The PDK used here is ASAP7 with modified .lib files: the timing, capacitance and power values were changed, while the .lef, .gds and wire RC files are unchanged. All results below are for the modified .lib, and differ from what the original PDK gives.

--- config.mk ---
export PLATFORM = asap7
export DESIGN_NAME = mux2x1_rr_arbiter
export DESIGN_NICKNAME = d
export VERILOG_FILES = /design/src/rtl/mux2x1_rr_arbiter.sv
export SDC_FILE = /design/constraint.sdc
export NUM_CORES = 1
export LEC_CHECK = 0
export BC_NLDM_LIB_FILES = /design/modified/asap7sc7p5t_AO_RVT_FF_nldm_211120.lib /design/modified/asap7sc7p5t_INVBUF_RVT_FF_nldm_220122.lib /design/modified/asap7sc7p5t_OA_RVT_FF_nldm_211120.lib /design/modified/asap7sc7p5t_SIMPLE_RVT_FF_nldm_211120.lib /design/modified/asap7sc7p5t_SEQ_RVT_FF_nldm_220123.lib
export BUFFER_PORTS_ARGS = -buffer_cell BUFx2_ASAP7_75t_R
export CAP_MARGIN = 20
export CORE_AREA = 1 1 5.1 5.3
export CORNER = BC
export DETAILED_ROUTE_END_ITERATION = 16
export DIE_AREA = 0 0 6.1 6.3
export GPL_TIMING_DRIVEN = 0
export PLACE_DENSITY = 0.81
export SETUP_SLACK_MARGIN = 15.0
export SYNTH_ARGS = -nofsm -noshare
export SYNTH_HDL_FRONTEND = slang
export SYNTH_SLANG_ARGS = --single-unit
--- constraint.sdc ---
# times in ps, capacitances in fF
create_clock -name clk -period 500 [get_ports clk]
set_clock_uncertainty 20 [all_clocks]
set_input_delay 25 -clock clk [delete_from_list [all_inputs] [get_ports clk]]
set_output_delay 25 -clock clk [all_outputs]
set_load 1 [all_outputs]
--- src/rtl/mux2x1_rr_arbiter.sv ---
// mux2x1_rr_arbiter: round-robin, burst-limited owner of a 2:1 mux with a valid/ready output.
module mux2x1_rr_arbiter #(
    parameter int WIDTH     = 8,
    parameter int MAX_BURST = 4
) (
    input  logic             clk,
    input  logic             rst,
    input  logic             req1,
    input  logic [WIDTH-1:0] in1,
    output logic             gnt1,
    input  logic             req2,
    input  logic [WIDTH-1:0] in2,
    output logic             gnt2,
    output logic             s,
    output logic [WIDTH-1:0] out,
    output logic             out_valid,
    input  logic             out_ready
);
    localparam int BW = $clog2(MAX_BURST + 1);
    typedef enum logic [1:0] {IDLE, SERVE1, SERVE2} state_t;
    state_t        state, state_nxt;
    logic          last2, last2_nxt;
    logic [BW-1:0] bcnt, bcnt_nxt, bcnt_inc;
    logic          xfer, bdone, entering;
    assign out       = s ? in2 : in1;
    assign out_valid = (gnt1 & req1) | (gnt2 & req2);
    always_comb begin
        xfer      = out_valid & out_ready;
        bcnt_inc  = bcnt + 1'b1;
        bdone     = xfer && (bcnt_inc == BW'(MAX_BURST));
        state_nxt = IDLE;
        case (state)
            IDLE:    state_nxt = (req1 && (!req2 || last2)) ? SERVE1 : req2 ? SERVE2 : IDLE;
            SERVE1:  state_nxt = (!req1 || bdone) ? (req2 ? SERVE2 : req1 ? SERVE1 : IDLE) : SERVE1;
            SERVE2:  state_nxt = (!req2 || bdone) ? (req1 ? SERVE1 : req2 ? SERVE2 : IDLE) : SERVE2;
            default: state_nxt = IDLE;
        endcase
        // a burst that ends with nobody waiting restarts the count in place
        entering  = (state_nxt != state) && (state_nxt != IDLE);
        bcnt_nxt  = (entering || bdone || state_nxt == IDLE) ? '0 : xfer ? bcnt_inc : bcnt;
        last2_nxt = entering ? (state_nxt == SERVE2) : last2;
    end
    always_ff @(posedge clk) begin
        if (rst) begin
            state <= IDLE;
            last2 <= 1'b1;
            bcnt  <= '0;
            gnt1  <= 1'b0;
            gnt2  <= 1'b0;
            s     <= 1'b0;
        end else begin
            state <= state_nxt;
            last2 <= last2_nxt;
            bcnt  <= bcnt_nxt;
            gnt1  <= state_nxt == SERVE1;
            gnt2  <= state_nxt == SERVE2;
            s     <= state_nxt == SERVE2;
        end
    end
endmodule
--- asap7_excerpts/config.mk ---
# Excerpt of asap7/config.mk
# The design's config.mk overrides what is set with ?=.
export DONT_USE_CELLS          = *x1p*_ASAP7* *xp*_ASAP7*
export DONT_USE_CELLS          += SDF* ICG*
export MIN_ROUTING_LAYER       ?= M2
export MIN_CLK_ROUTING_LAYER   ?= M4
export MAX_ROUTING_LAYER       ?= M7
--- asap7_excerpts/tech.lef ---
# Excerpt of asap7/lef/asap7_tech_1x_201209.lef
LAYER M2
  TYPE ROUTING ;
  DIRECTION HORIZONTAL ;
  WIDTH 0.018 ;
  PITCH 0.045 0.036 ;
END M2
LAYER M3
  TYPE ROUTING ;
  DIRECTION VERTICAL ;
  PITCH 0.036 ;
  WIDTH 0.018 ;
END M3
LAYER M4
  TYPE ROUTING ;
  DIRECTION HORIZONTAL ;
  PITCH 0.048 ;
  WIDTH 0.024 ;
END M4
LAYER M5
  TYPE ROUTING ;
  DIRECTION VERTICAL ;
  PITCH 0.048 ;
  WIDTH 0.024 ;
END M5
LAYER M6
  TYPE ROUTING ;
  DIRECTION HORIZONTAL ;
  PITCH 0.064 ;
  WIDTH 0.032 ;
END M6
LAYER M7
  TYPE ROUTING ;
  DIRECTION VERTICAL ;
  PITCH 0.064 ;
  WIDTH 0.032 ;
  TYPE ROUTING ;
  DIRECTION VERTICAL ;
END M7
# Excerpt of asap7/lef/asap7sc7p5t_28_R_1x_220121a.lef
SITE asap7sc7p5t
  CLASS CORE ;
  SIZE 0.054 BY 0.270 ;
END asap7sc7p5t
--- asap7_excerpts/setRC.tcl ---
# Excerpt of asap7/setRC.tcl
# kohm/um and fF/um, for estimates until the routed wires are extracted.
set_layer_rc -layer M2 -resistance 4.62311E-02 -capacitance 1.84542E-01
set_layer_rc -layer M3 -resistance 3.63251E-02 -capacitance 1.53955E-01
set_layer_rc -layer M4 -resistance 2.03083E-02 -capacitance 1.89434E-01
set_layer_rc -layer M5 -resistance 1.93005E-02 -capacitance 1.71593E-01
set_layer_rc -layer M6 -resistance 1.18619E-02 -capacitance 1.76146E-01
set_layer_rc -layer M7 -resistance 1.25311E-02 -capacitance 1.47030E-01
set_wire_rc -signal -resistance 3.23151E-02 -capacitance 1.73323E-01
set_wire_rc -clock -resistance 5.13971E-02 -capacitance 1.44549E-01
--- asap7_excerpts/modified/cells.lib ---
/* modified .lib (not the original values) */
/* Excerpt of the modified library that the flow read. It holds, for a selection of cell families,
   the type with the most instances after synthesis of the first run. It also covers part of the
   worst setup path after synthesis of the first run. Delay tables are given for some arcs of that
   path, cut to the rows and columns near its slews and loads. Where several tables fit an arc's
   edges, the slowest sets its delay; tables that set no delay on this path are left out. Further
   tables are examples, with their first few index points only. Units and nominal conditions, the
   same in each file, are given once. Everything else is left out. */
/* /design/modified/asap7sc7p5t_AO_RVT_FF_nldm_211120.lib (modified) */
library (asap7sc7p5t_AO_RVT_FF_nldm_211120) {
  delay_model : table_lookup;
  capacitive_load_unit (1,ff);
  leakage_power_unit : "1pW";
  time_unit : "1ps";
  voltage_unit : "1V";
  input_threshold_pct_fall : 50;
  input_threshold_pct_rise : 50;
  nom_voltage : 0.77;
  output_threshold_pct_fall : 50;
  output_threshold_pct_rise : 50;
  slew_lower_threshold_pct_fall : 10;
  slew_lower_threshold_pct_rise : 10;
  slew_upper_threshold_pct_fall : 90;
  slew_upper_threshold_pct_rise : 90;
  lu_table_template (delay_template_7x7_x1) {
    variable_1 : input_net_transition;
    variable_2 : total_output_net_capacitance;
  }
  power_lut_template (power_template_7x7_x1) {
    variable_1 : input_transition_time;
    variable_2 : total_output_net_capacitance;
  }
  cell (AO21x1_ASAP7_75t_R) {
    area : 0.08748;
    leakage_power () {
      value : 46.7486;
    }
    pin (Y) {
      direction : output;
      function : "(A1 * A2) + (B)";
      internal_power () {
        related_pin : "B";
        when : "(!A1 * !A2)";
        rise_power (power_template_7x7_x1) {
          index_1 ("5, 10");
          index_2 ("0.72, 1.44, 2.88");
          values ( \
            "0.0834572, 0.0873834, 0.0907883", \
            "0.0794499, 0.0826807, 0.0862049" \
          );
        }
      }
    }
    pin (A1) {
      direction : input;
      capacitance : 0.638608;
    }
    pin (A2) {
      direction : input;
      capacitance : 0.653198;
    }
    pin (B) {
      direction : input;
      capacitance : 0.653497;
    }
  }
  cell (AOI22x1_ASAP7_75t_R) {
    area : 0.1458;
    pin (Y) {
      direction : output;
      function : "(!A1 * !B1) + (!A1 * !B2) + (!A2 * !B1) + (!A2 * !B2)";
      timing () {
        related_pin : "B2";
        timing_sense : negative_unate;
        timing_type : combinational;
        when : "(!A1 * !A2 * B1)";
        cell_fall (delay_template_7x7_x1) {
          index_1 ("10, 20, 40");
          index_2 ("2.88, 5.76, 11.52");
          values ( \
            "13.8987, 19.915, 31.9067", \
            "17.052, 23.1084, 34.9899", \
            "21.7302, 29.1236, 41.6073" \
          );
        }
      }
    }
    pin (A1) {
      direction : input;
      capacitance : 1.23488;
    }
    pin (A2) {
      direction : input;
      capacitance : 1.37501;
    }
    pin (B1) {
      direction : input;
      capacitance : 1.13629;
    }
    pin (B2) {
      direction : input;
      capacitance : 1.28602;
    }
  }
}
/* /design/modified/asap7sc7p5t_INVBUF_RVT_FF_nldm_220122.lib (modified) */
library (asap7sc7p5t_INVBUF_RVT_FF_nldm_211120) {
  lu_table_template (delay_template_7x7_x1) {
    variable_1 : input_net_transition;
    variable_2 : total_output_net_capacitance;
  }
  cell (BUFx2_ASAP7_75t_R) {
    area : 0.0729;
    leakage_power () {
      value : 31.3123;
    }
    pin (Y) {
      direction : output;
      function : "A";
      timing () {
        related_pin : "A";
        timing_sense : positive_unate;
        timing_type : combinational;
        cell_rise (delay_template_7x7_x1) {
          index_1 ("5, 10");
          index_2 ("1.44, 2.88, 5.76");
          values ( \
            "9.75308, 11.5108, 14.6276", \
            "10.925, 12.6782, 15.797" \
          );
        }
      }
    }
    pin (A) {
      direction : input;
      capacitance : 0.669369;
    }
  }
  cell (INVx1_ASAP7_75t_R) {
    area : 0.04374;
    leakage_power () {
      value : 17.2866;
    }
    pin (Y) {
      direction : output;
      function : "!A";
    }
    pin (A) {
      direction : input;
      capacitance : 0.642693;
    }
  }
  cell (INVx2_ASAP7_75t_R) {
    area : 0.05832;
    pin (Y) {
      direction : output;
      function : "!A";
      timing () {
        related_pin : "A";
        timing_sense : negative_unate;
        timing_type : combinational;
        cell_rise (delay_template_7x7_x1) {
          index_1 ("10, 20, 40");
          index_2 ("2.88, 5.76");
          values ( \
            "8.1881, 11.8372", \
            "10.8124, 15.2053", \
            "14.3531, 20.3137" \
          );
        }
      }
    }
    pin (A) {
      direction : input;
      capacitance : 1.24122;
    }
  }
}
/* /design/modified/asap7sc7p5t_OA_RVT_FF_nldm_211120.lib (modified) */
library (asap7sc7p5t_OA_RVT_FF_nldm_211120) {
  lu_table_template (delay_template_7x7_x1) {
    variable_1 : input_net_transition;
    variable_2 : total_output_net_capacitance;
  }
  cell (OA211x2_ASAP7_75t_R) {
    area : 0.11664;
    leakage_power () {
      value : 51.6389;
    }
    pin (Y) {
      direction : output;
      function : "(A1 * B * C) + (A2 * B * C)";
      timing () {
        related_pin : "A1";
        timing_sense : positive_unate;
        timing_type : combinational;
        cell_rise (delay_template_7x7_x1) {
          index_1 ("5, 10, 20");
          index_2 ("1.44, 2.88, 5.76");
          values ( \
            "14.3257, 16.4602, 19.9856", \
            "15.3762, 17.4399, 20.9823", \
            "17.399, 19.5128, 23.0418" \
          );
        }
      }
    }
    pin (A1) {
      direction : input;
      capacitance : 0.530343;
    }
    pin (A2) {
      direction : input;
      capacitance : 0.559011;
    }
    pin (B) {
      direction : input;
      capacitance : 0.428277;
    }
    pin (C) {
      direction : input;
      capacitance : 0.438316;
    }
  }
}
/* /design/modified/asap7sc7p5t_SIMPLE_RVT_FF_nldm_211120.lib (modified) */
library (asap7sc7p5t_SIMPLE_RVT_FF_nldm_250407) {
  lu_table_template (delay_template_7x7) {
    variable_1 : input_net_transition;
    variable_2 : total_output_net_capacitance;
  }
  power_lut_template (power_template_7x7) {
    variable_1 : input_transition_time;
    variable_2 : total_output_net_capacitance;
  }
  cell (AND2x2_ASAP7_75t_R) {
    area : 0.08748;
    cell_leakage_power : 42.9531;
    leakage_power () {
      value : 42.9531;
    }
    pin (Y) {
      direction : output;
      function : "(A * B)";
      timing () {
        related_pin : "B";
        timing_sense : positive_unate;
        timing_type : combinational;
        cell_rise (delay_template_7x7) {
          index_1 ("5, 10");
          index_2 ("1.44, 2.88");
          values ( \
            "17.6086, 20.6474", \
            "19.369, 22.3946" \
          );
        }
      }
      internal_power () {
        related_pin : "B";
        rise_power (power_template_7x7) {
          index_1 ("5, 10, 20");
          index_2 ("1.44, 2.88");
          values ( \
            "0.32916, 0.340152", \
            "0.324183, 0.333791", \
            "0.317919, 0.323862" \
          );
        }
      }
    }
    pin (A) {
      direction : input;
      capacitance : 0.701253;
    }
    pin (B) {
      direction : input;
      capacitance : 0.715494;
    }
  }
  cell (NAND2x1_ASAP7_75t_R) {
    area : 0.08748;
    cell_leakage_power : 48.9253;
    leakage_power () {
      value : 48.9253;
    }
    pin (Y) {
      direction : output;
      function : "(!A) + (!B)";
      timing () {
        related_pin : "A";
        timing_sense : negative_unate;
        timing_type : combinational;
        cell_rise (delay_template_7x7) {
          index_1 ("5, 10, 20");
          index_2 ("0.72, 1.44, 2.88");
          values ( \
            "5.58356, 7.02518, 9.8275", \
            "6.76367, 8.2139, 11.0353", \
            "8.8519, 10.5774, 13.5101" \
          );
        }
      }
    }
    pin (A) {
      direction : input;
      capacitance : 1.34872;
    }
    pin (B) {
      direction : input;
      capacitance : 1.35069;
    }
  }
  cell (NOR2x2_ASAP7_75t_R) {
    area : 0.1458;
    cell_leakage_power : 60.5539;
    leakage_power () {
      value : 60.5539;
    }
    pin (Y) {
      direction : output;
      function : "(!A * !B)";
      timing () {
        related_pin : "A";
        timing_sense : negative_unate;
        timing_type : combinational;
        cell_rise (delay_template_7x7) {
          index_1 ("5, 10");
          index_2 ("1.44, 2.88, 5.76");
          values ( \
            "8.94691, 11.4728, 16.405", \
            "10.5213, 13.1351, 18.0973" \
          );
        }
      }
    }
    pin (A) {
      direction : input;
      capacitance : 2.17156;
    }
    pin (B) {
      direction : input;
      capacitance : 2.29338;
    }
  }
  cell (OR3x2_ASAP7_75t_R) {
    area : 0.10206;
    cell_leakage_power : 54.4711;
    leakage_power () {
      value : 54.4711;
    }
    pin (Y) {
      direction : output;
      function : "(A) + (B) + (C)";
      timing () {
        related_pin : "C";
        timing_sense : positive_unate;
        timing_type : combinational;
        cell_fall (delay_template_7x7) {
          index_1 ("20, 40");
          index_2 ("1.44, 2.88");
          values ( \
            "21.6184, 23.9501", \
            "23.9825, 26.3637" \
          );
        }
      }
    }
    pin (A) {
      direction : input;
      capacitance : 0.706937;
    }
    pin (B) {
      direction : input;
      capacitance : 0.662185;
    }
    pin (C) {
      direction : input;
      capacitance : 0.694881;
    }
  }
  cell (XOR2x2_ASAP7_75t_R) {
    area : 0.16038;
    cell_leakage_power : 63.088;
    leakage_power () {
      value : 63.088;
    }
    pin (Y) {
      direction : output;
      function : "(A * !B) + (!A * B)";
      timing () {
        related_pin : "B";
        timing_sense : non_unate;
        timing_type : combinational;
        cell_rise (delay_template_7x7) {
          index_1 ("5, 10, 20, 40");
          index_2 ("1.44, 2.88");
          values ( \
            "20.4304, 22.6821", \
            "21.8372, 24.0953", \
            "24.383, 26.6391", \
            "28.1917, 30.4378" \
          );
        }
      }
    }
    pin (A) {
      direction : input;
      capacitance : 1.21491;
    }
    pin (B) {
      direction : input;
      capacitance : 1.31972;
    }
  }
}
/* /design/modified/asap7sc7p5t_SEQ_RVT_FF_nldm_220123.lib (modified) */
library (asap7sc7p5t_SEQ_RVT_FF_nldm_220123) {
  lu_table_template (delay_template_7x7) {
    variable_1 : input_net_transition;
    variable_2 : total_output_net_capacitance;
  }
  power_lut_template (passive_power_template_7x1) {
    variable_1 : input_transition_time;
  }
  cell (DFFHQNx1_ASAP7_75t_R) {
    area : 0.2916;
    leakage_power () {
      value : 110.01;
    }
    pin (QN) {
      direction : output;
      function : "IQN";
      timing () {
        related_pin : "CLK";
        timing_sense : non_unate;
        timing_type : rising_edge;
        cell_fall (delay_template_7x7) {
          index_1 ("5, 10, 20");
          index_2 ("2.88, 5.76");
          values ( \
            "41.1498, 49.9212", \
            "42.664, 51.4345", \
            "45.3469, 54.1201" \
          );
        }
      }
    }
    pin (CLK) {
      direction : input;
      capacitance : 0.53767;
      internal_power () {
        when : "(!D * !QN)";
        fall_power (passive_power_template_7x1) {
          index_1 ("5, 10");
          values ( \
            "0.744537, 0.738527" \
          );
        }
      }
    }
    pin (D) {
      direction : input;
      capacitance : 0.639991;
    }
    ff (IQN,IQNN) {
      clocked_on : "CLK";
      next_state : "!D";
    }
  }
}
Results with the modified .lib:
# [Cells and area after synthesis of the first run, for the excerpt's cell types]
[synth_cells_by_type] lib_cell="AND2x2" count=9 total_area_um2=0.787
[synth_cells_by_type] lib_cell="AO21x1" count=9 total_area_um2=0.787
[synth_cells_by_type] lib_cell="INVx1" count=8 total_area_um2=0.350
[synth_cells_by_type] lib_cell="DFFHQNx1" count=6 total_area_um2=1.750
[synth_cells_by_type] lib_cell="OA211x2" count=5 total_area_um2=0.583
[synth_cells_by_type] lib_cell="BUFx2" count=3 total_area_um2=0.219
[synth_cells_by_type] lib_cell="OR3x2" count=2 total_area_um2=0.204
[synth_cells_by_type] lib_cell="XOR2x2" count=1 total_area_um2=0.160
[synth_cells_by_type] lib_cell="AOI22x1" count=1 total_area_um2=0.146
[synth_cells_by_type] lib_cell="NOR2x2" count=1 total_area_um2=0.146
[synth_cells_by_type] lib_cell="NAND2x1" count=1 total_area_um2=0.087
[synth_cells_by_type] lib_cell="INVx2" count=1 total_area_um2=0.058
[synth_cells_by_type] lib_cell="types not in the excerpt (11)" count=17 total_area_um2=1.837
[synth_cells_by_type] lib_cell="all cells" count=64 total_area_um2=7.115

# [Cell delays on the worst setup path before layout of the first run]
# No wires, ideal clock.
[synth_launch] path_type="register to register" launch_clock_arrival_ps=0.0
[synth_path_arcs] lib_cell="DFFHQNx1" arc="CLK to QN" edges="rise to fall" input_transition_ps=0.0 output_load_fF=4.19 arc_delay_ps=43.6
[synth_path_arcs] lib_cell="INVx2" arc="A to Y" edges="fall to rise" input_transition_ps=30.6 output_load_fF=4.48 arc_delay_ps=15.6
[synth_path_arcs] lib_cell="AOI22x1" arc="B2 to Y" edges="rise to fall" input_transition_ps=19.4 output_load_fF=6.43 arc_delay_ps=24.3
[synth_path_arcs] lib_cell="OR3x2" arc="C to Y" edges="fall to fall" input_transition_ps=38.6 output_load_fF=2.68 arc_delay_ps=25.9
[synth_path_arcs] lib_cell="XOR2x2" arc="B to Y" edges="fall to rise" input_transition_ps=11.0 output_load_fF=0.71 arc_delay_ps=21.0
[synth_path_arcs] lib_cell="AND2x2" arc="B to Y" edges="rise to rise" input_transition_ps=6.0 output_load_fF=0.64 arc_delay_ps=16.3
[synth_path_end] t_arrival_ps=146.6 required_ps=465.0 slack_ps=318.4

Results with the modified .lib:
==> results of run 1 <==
[sequential cells by signal, indices dropped and copies added (netlist names)]
signal / cells
last2: 1
state: 2
bcnt: 3
[area by class of cell]
| type | instances | area [sq um] | share of cell area, % |
|---|---|---|---|
| buffer | 4 | 0.365 | 3.43 |
| clock buffer | 3 | 0.219 | 2.06 |
| inverter | 10 | 0.554 | 5.22 |
| multi-input combinational | 44 | 4.45 | 41.9 |
| sequential | 6 | 1.75 | 16.5 |
| tap | 30 | 0.875 | 8.24 |
| timing repair buffer | 33 | 2.41 | 22.7 |
[per-layer routing]
layer  vias up  GRT usage, %  part of all wire (%)
M1         290             -                     -
M2         355          10.7                    31
M3          52          9.76                    45
M4          25          3.56                    13
M5           0          3.48                    11
M6           0             0                     0
M7           -             0                     0
[worst min path at each step]
stage / start / slack (ps) / to
after floorplan: rst / 9 / last2$_SDFFE_PP1P_
after global placement: rst / 19 / last2$_SDFFE_PP1P_
after detailed placement: rst / 19 / last2$_SDFFE_PP1P_
after CTS: req2 / 6 / state[1]$_SDFF_PP0_
after global routing: req2 / 6 / state[1]$_SDFF_PP0_
final: req2 / 6 / state[1]$_SDFF_PP0_
[cells by family after synthesis]
kind of cell	synth area share, %
compound gates	32.4
simple gates	27.9
buf+inv	12.9
flops	24.6
xor+xnor	2.25
[power groups by stage]
| stage | logic, uW | registers [uW] | clock network (uW) |
|---|---|---|---|
| 2_1_floorplan | 11.5 | 20.5 | 0 |
| 3_3_place_gp | 18.0 | 20.6 | 0 |
| 3_5_place_dp | 18.3 | 20.6 | 0 |
| 4_1_cts | 18.4 | 20.3 | 12.0 |
| 5_1_grt | 19.1 | 20.3 | 12.8 |
| 6_report | 18.3 | 20.3 | 12.0 |
[per-stage QoR]
stage | util, % | worst slack, ps | instances | instance area [sq um]
finish | 64.7 | 311 | 130 | 10.6
global route | 64.7 | 308 | 130 | 10.6
CTS | 64.7 | 313 | 130 | 10.6
detailed placement | 62.9 | 311 | 126 | 10.3
global placement | 62.9 | 311 | 126 | 10.3
floorplan | - | 318 | 64 | 7.12
[cell usage after synthesis, drive strengths merged (2+ instances only)]
cell    number  share of area [%]
INV         10                7.8
OA21         3                4.3
AND3         4                4.9
OA211        5                8.2
DFFHQN       6                 25
AND2         9                 11
AO21        10                 13
BUF          4                5.1
OAI21        2                3.3
OR3          4                5.9
[worst max-delay path, delay by kind of cell (launching register included)]
family | cells | cell delay (ps)
flip-flops | 1 | 48
AND/OR/NAND/NOR | 2 | 43
AO/OA/AOI/OAI | 1 | 27
XOR/XNOR | 1 | 21
buffers and inverters | 1 | 18
[what timing repair did]
| action | CTS | global route |
|---|---|---|
| endpoints found under the setup margin | 0 | 0 |
| gates resized for setup | 0 | 0 |
| hold endpoints to repair | 1 | 0 |
| hold buffers | 1 | 0 |
==> flow_summary.ini, run 1 <==
[power]
powerDensity_nw_per_um2 = 4760
switchingPower_uw = 16.7
ir_worst_vdd_uv = 979
swShare_pct = 33.0
leakagePower_uw = 0.00323
comb_power_share_pct = 36.2
intPower_uw = 33.9
power.total_uw = 50.6
seq_power_share_pct = 40.1
p_clk_share_pct = 23.7

[timing]
fmax_mhz = 5300
slew_violations = 0
post-route-period-util_pct = 37.8
rsz0062_at_grt = false
period_needed_ps = 189
slew_headroom_pct = 84.0
setup_viol = 0
tightest_slew_ps = 51.0
hold_viol_final = 0
tns_ps = 0
holdWs_ps = 6.08

[routing]
m3_length_um = 75
antenna_left = 0
drc = 0
avgRoutedWirePerCell_um = 1.29
via_per_inst = 5.55
wl_m4_um = 21
drtIter0Drc = 6
wl_m2_um = 52
firstDrtPassIters = 2
drt_wl_total_um = 168
via_count = 722

[yosys]
syn_inst = 64
async_flop_share_pct = 0
ys_warn_count = 1
avgSynthCellArea_sq_um = 0.111
netlist_area_sq_um = 7.12
syn-num-nets = 85
ys_ff_latch = 6
seq_area_frac_synth_pct = 24.6
synth.distinct_cells = 23
synth_ff_type = DFFHQNx1

[worst_setup_path]
worst-r2r-cell-count = 5
startpoint_type = flop
crit_path_top_delay_cell = DFFHQNx1
critPathMaxStageDelay_ps = 48
cp.required_ps = 490
critPathCaptureType = flop
critPathMaxFanout = 7
r2r-end = bcnt[1]$_SDFFE_PP0P_
cp_data_arrival_time_ps = 179
critPathKind = reg2reg
crit_chain = INVx2 > AOI22x1 > OR3x2 > XOR2x2 > AND2x2
critPathCapture = bcnt[1]$_SDFFE_PP0P_
crit_start = state[1]$_SDFF_PP0_
timing.rr.start = state[1]$_SDFF_PP0_
r2r_slack_ps = 311

[global_route]
grt_overflow = 0
grt_pass1_wl_um = 272
grt_pass1_vias = 687
grt_max_degree = 12
grt_util_all_layers_pct = 5.54

[floorplanning]
dieArea_sq_um = 38.4
placementRows = 15
core-area_sq_um = 16.4
die_h_um = 6.30
ios = 33
die_w_um = 6.10
start_util_pct = 43.4

[cts]
clk_pin_slew_worst_paths_ps = 7
cts_tree = built
cts_root_buffer = BUFx2
insertion_delay_ps = 20
h-tree-depth = 1
cts_sinks = 6
cts_setup_buffers = 0
clockBufferDepth = 2
cts_buffers = 3

[final_layout]
layout_commonest_cell = BUFx2
final_nets = 123
n_fill_cell = 107
drive_gt1_share_pct = 66.0
diodes = 0
areaGrowthSynthToFinish_pct = 49.2
final_cell_mix = BUFx2, AND2x2, AO21x1

[status]
outcome = complete, no violations

[flow_run]
drv_cap = 0

[place]
globalplace.congestion = 0.500
port_buffers = 32
dp_hpwl_um = 139

[hold_path]
holdPathStages = 2
hold_class = in2reg
(Power assumes the default switching activity.)
==> inputs of run 2 (changes only) <==
--- a/config.mk
+++ b/config.mk
@@ -8,12 +8,12 @@
 export BC_NLDM_LIB_FILES = /design/modified/asap7sc7p5t_AO_RVT_FF_nldm_211120.lib /design/modified/asap7sc7p5t_INVBUF_RVT_FF_nldm_220122.lib /design/modified/asap7sc7p5t_OA_RVT_FF_nldm_211120.lib /design/modified/asap7sc7p5t_SIMPLE_RVT_FF_nldm_211120.lib /design/modified/asap7sc7p5t_SEQ_RVT_FF_nldm_220123.lib
 export BUFFER_PORTS_ARGS = -buffer_cell BUFx2_ASAP7_75t_R
 export CAP_MARGIN = 20
-export CORE_AREA = 1 1 5.1 5.3
+export CORE_MARGIN = 1
+export CORE_UTILIZATION = 43
 export CORNER = BC
 export DETAILED_ROUTE_END_ITERATION = 16
-export DIE_AREA = 0 0 6.1 6.3
 export GPL_TIMING_DRIVEN = 0
-export PLACE_DENSITY = 0.81
+export PLACE_DENSITY = 0.8
 export SETUP_SLACK_MARGIN = 15.0
 export SYNTH_ARGS = -nofsm -noshare
 export SYNTH_HDL_FRONTEND = slang
==> constraint.sdc (replaced) <==
# times in ps, capacitances in fF
create_clock -name clk -period 197 [get_ports clk]
set_clock_uncertainty 20 [all_clocks]
set_input_delay 9.85 -clock clk [delete_from_list [all_inputs] [get_ports clk]]
set_output_delay 9.85 -clock clk [all_outputs]
set_load 1 [all_outputs]
Results with the modified .lib:
==> run 2 against run 1 <==
Net effect:
- sequential cell count stayed put
- hold slack worse by 4.9 ps
- sequential share of layout area is 0.81 points lower
- first-iteration DRC count grew to 3.2 times the previous value
- via count is 5.7% higher
- global-route usage is 0.48 points higher
- largest cell class unchanged
==> flow_summary.ini, run 2 (synthesized netlist as in run 1, its figures left out) <==
[routing]
antenna_left = 0
drt_wl_total_um = 174
firstDrtPassIters = 2
m3_length_um = 78
drc = 0
via_count = 763
via_per_inst = 5.57
wl_m4_um = 18
wl_m2_um = 49
top_layer = M5
drtIter0Drc = 19
avgRoutedWirePerCell_um = 1.27

[hold_path]
hold_class = in2reg

[worst_setup_path]
critPathMaxFanout = 7
startpoint_type = flop
cp_data_arrival_time_ps = 176
cp.required_ps = 193
critPathCaptureType = flop
critPathKind = reg2reg

[cts]
h-tree-depth = 1
cts_tree = built
cts_sinks = 6
clockBufferDepth = 2
clk_pin_slew_worst_paths_ps = 8
cts_buffers = 3
cts_root_buffer = BUFx2
insertion_delay_ps = 20

[power]
seq_power_share_pct = 38.4
swShare_pct = 33.4
powerDensity_nw_per_um2 = 11800
comb_power_share_pct = 37.9
p_clk_share_pct = 23.7
ir_worst_vdd_uv = 2830
switchingPower_uw = 44.5
intPower_uw = 88.6
leakagePower_uw = 0.00345

[timing]
period_needed_ps = 180
rsz0062_at_grt = true
tightest_slew_ps = 49.8
hold_viol_final = 0
slew_violations = 0
tns_ps = 0
post-route-period-util_pct = 91.5
slew_headroom_pct = 84.5
setup_viol = 0
fmax_mhz = 5550

[final_layout]
largest_reg_flops = 3
final_nets = 132
reg_top3 = bcnt: 3 flops, state: 2 flops, last2: 1 flops
fin_area_sq_um = 11.3
diodes = 0
drive_gt1_share_pct = 69.7
layout_commonest_cell = BUFx2
final_cell_mix = BUFx2, AND2x2, AO21x1
regMostFlops = bcnt
areaGrowthSynthToFinish_pct = 58.2

[status]
outcome = complete, no violations

[floorplanning]
placementRows = 14
die_w_um = 6.07
start_util_pct = 47.1
core-area_sq_um = 15.1
ios = 33
dieArea_sq_um = 36.8
die_h_um = 6.07

[place]
port_buffers = 32
dpl_cell_area_sq_um = 10.3
globalplace.congestion = 0.487
dp_hpwl_um = 144

[flow_run]
drv_cap = 0

[global_route]
grt_max_degree = 12
grt_pass1_vias = 730
grt_pass1_wl_um = 275
grt_util_all_layers_pct = 6.02
grt_overflow = 0
==> run 2: cell count changes in the layout (fill, tap and decap cells not counted), sizes merged <==
cell	change
BUF	+9
==> run 2: critical path, cell delays in order, from the launching register on <==
cell and delay (ps):
DFFHQNx2 42, INVx2 13, AOI22x1 23, OR3x4 31
OA211x2 19, OA211x2 16, BUFx2 10
==> run 2: repair_timing <==
item                       CTS  global route
setup buffers                2             0
setup endpoints to repair    3             1
hold buffers                 7             1
resized for setup            1             0
hold endpoints to repair     4             1
pin swaps                    1             0
==> run 2: worst paths after layout <==
check                                          start              endpoint  slack, ps  cells past startpoint
worst min register to register  bcnt[1]$_SDFFE_PP0P_  bcnt[2]$_SDFFE_PP0P_         26                      1
worst max-delay path             state[1]$_SDFF_PP0_   state[0]$_SDFF_PP0_         17                      6
worst min-delay path                            req2   state[1]$_SDFF_PP0_          1                      3
worst max register to register   state[1]$_SDFF_PP0_   state[0]$_SDFF_PP0_         17                      6
==> run 2: final cells by class <==
cell class / instances / area [sq um]
plain buffers: 4 / 0.365
clock buffers: 3 / 0.219
fillers: 95 / 3.85
inverters: 10 / 0.554
multi-input cells: 44 / 4.45
flip-flops and latches: 6 / 1.76
well taps: 28 / 0.816
repair buffers: 42 / 3.09
==> run 2: power by group through the flow <==
stage	registers [uW]	clock network (uW)	logic, uW
global route	51.1	34.6	52.9
CTS	51.1	30.8	50.3
detailed placement	52.3	0	46.2
global placement	52.4	0	45.8
floorplan	52.1	0	29.3
finish	51.1	31.5	50.5
==> run 2: metal layers <==
layer / vias to the layer above / global-route usage, %
M5: 0 / 5.40
M7: - / 0
M2: 366 / 10.5
M3: 58 / 11.2
M1: 308 / -
M4: 31 / 2.74
M6: 0 / 0
==> run 2: stage by stage <==
step | power (uW) | util (%) | cells | worst slack [ps] | hold slack (ps)
floorplan | 81.4 | - | 64 | 15.4 | -6.18
global placement | 98.2 | 68.0 | 124 | 7.25 | 3.81
detailed placement | 98.5 | 68.0 | 124 | 7.27 | 4.04
CTS | 132 | 74.0 | 136 | 18.5 | 0.408
global route | 139 | 74.5 | 137 | 13.3 | 1.84
finish | 133 | 74.5 | 137 | 16.7 | 1.22
==> inputs of run 3 (changes only) <==
==> constraint.sdc (replaced) <==
# times in ps, capacitances in fF
create_clock -name clk -period 197 [get_ports clk]
set_clock_uncertainty 20 [all_clocks]
set_input_delay 9.85 -clock clk [delete_from_list [all_inputs] [get_ports clk]]
set_output_delay 9.85 -clock clk [all_outputs]
set_load 10 [all_outputs]
Results with the modified .lib:
==> run 3 against run 2 <==
Net effect:
- worst setup slack better by 2.5 ps
- register-to-register slack better by 3 ps
- fmax up 1.4%
- largest cell class unchanged
==> flow_summary.ini, run 3 (synthesized netlist as in run 1, its figures left out) <==
[worst_setup_path]
timing.rr.start = state[1]$_SDFF_PP0_
critPathKind = reg2reg
crit_start = state[1]$_SDFF_PP0_
crit_path_top_delay_cell = DFFHQNx2
critPathMaxStageDelay_ps = 44
critPathCaptureType = flop
startpoint_type = flop
cp.required_ps = 187
cp_data_arrival_time_ps = 168
critPathMaxFanout = 7
crit_chain = INVx2 > AOI22x1 > OR3x2 > XOR2x2 > AND2x2

[flow_run]
drv_cap = 0

[routing]
firstDrtPassIters = 2
drt_wl_total_um = 173
drtIter0Drc = 21
via_count = 759
antenna_left = 0
drc = 0
via_per_inst = 5.58
avgRoutedWirePerCell_um = 1.27

[hold_path]
hold_class = in2reg
hold_path.startpoint = req2

[place]
port_buffers = 32
dp_hpwl_um = 144
globalplace.congestion = 0.487

[power]
powerDensity_nw_per_um2 = 14100
leakagePower_uw = 0.00343
intPower_uw = 88.6
p_clk_share_pct = 19.4
comb_power_share_pct = 48.1
swShare_pct = 43.9
seq_power_share_pct = 32.4
ir_worst_vdd_uv = 3020
power.total_uw = 158
switchingPower_uw = 69.4

[floorplanning]
placementRows = 14
start_util_pct = 47.1
core-area_sq_um = 15.1
die_w_um = 6.07
ios = 33
die_h_um = 6.07
dieArea_sq_um = 36.8

[final_layout]
final_cell_mix = BUFx2, AND2x2, AO21x1
diodes = 0
layout_commonest_cell = BUFx2
final_nets = 131
drive_gt1_share_pct = 69.4
n_fill_cell = 94
regMostFlops = bcnt
largest_reg_flops = 3
areaGrowthSynthToFinish_pct = 57.2
reg_top3 = bcnt: 3 flops, state: 2 flops, last2: 1 flops

[cts]
cts_root_buffer = BUFx2
cts_buffers = 3
cts_tree = built
clk_pin_slew_worst_paths_ps = 7
clockBufferDepth = 2
insertion_delay_ps = 20
cts_sinks = 6
h-tree-depth = 1

[timing]
hold_viol_final = 0
rsz0062_at_grt = false
fmax_mhz = 5630
period_needed_ps = 178
tns_ps = 0
setup_viol = 0
slew_headroom_pct = 84.5
post-route-period-util_pct = 90.2
slew_violations = 0
tightest_slew_ps = 49.8

[status]
outcome = complete, no violations

[global_route]
grt_overflow = 0
grt_pass1_vias = 729
grt_max_degree = 12
grt_pass1_wl_um = 270
grt_util_all_layers_pct = 5.92
## run 3: cell types whose count changed in the layout (fill, tap and decap cells not counted)
| cell | change |
|---|---|
| BUFx2 | -1 |
## run 3: path summary, 6_finish.rpt
check | to | slack, ps | cells past startpoint
worst min-delay path | state[1]$_SDFF_PP0_ | 2 | 3
worst max register to register | bcnt[1]$_SDFFE_PP0P_ | 19 | 5
worst min register to register | bcnt[2]$_SDFFE_PP0P_ | 26 | 1
worst max-delay path | bcnt[1]$_SDFFE_PP0P_ | 19 | 5
## run 3: layout make-up
class | instances | area, sq um | share of cell area [%]
flip-flops and latches | 6 | 1.76 | 15.8
plain buffers | 4 | 0.365 | 3.26
well taps | 28 | 0.816 | 7.30
multi-input cells | 44 | 4.45 | 39.8
repair buffers | 41 | 3.02 | 27.0
inverters | 10 | 0.554 | 4.95
clock buffers | 3 | 0.219 | 1.96
## run 3: worst max-delay path: cells and delay by family, from the launching register on
family                 cells  cell delay, ps
AO/OA/AOI/OAI              1              23
XOR/XNOR                   1              22
flip-flops                 1              44
buffers and inverters      1              14
AND/OR/NAND/NOR            2              43
## run 3: power groups by stage
stage	Sequential [uW]	Combinational (uW)	Clock (uW)
after detailed placement	52.3	72.4	0
after floorplan	52.1	55.4	0
after global placement	52.4	72.0	0
final	51.2	76.1	30.7
after CTS	51.2	75.9	30.8
after global routing	51.3	78.4	33.9
## run 3: metrics by stage
stage               utilization (%)  cell area, sq um  instances  hold WS [ps]  setup slack, ps
global route                   74.0              11.2        136          1.88             16.8
detailed placement             68.0              10.3        124          4.04             7.27
global placement               68.0              10.3        124          3.81             7.25
finish                         74.0              11.2        136          1.81             19.3
CTS                            73.6              11.1        135         0.408             20.2
floorplan                         -              7.12         64         -6.18             15.4
## run 3: timing repair
action,4_1_cts,5_1_grt
gates resized for setup,1,0
hold buffers,6,1
setup buffers,2,0
hold endpoints to repair,4,1
endpoints found under the setup margin,3,0
## run 3: metal layers
metal | global-route usage, % | up-vias | wire length (um)
M4 | 2.74 | 31 | 18
M6 | 0 | 0 | 0
M1 | - | 306 | -
M2 | 10.1 | 368 | 46
M3 | 11.2 | 54 | 79
M5 | 5.40 | 0 | 28
M7 | 0 | - | 0
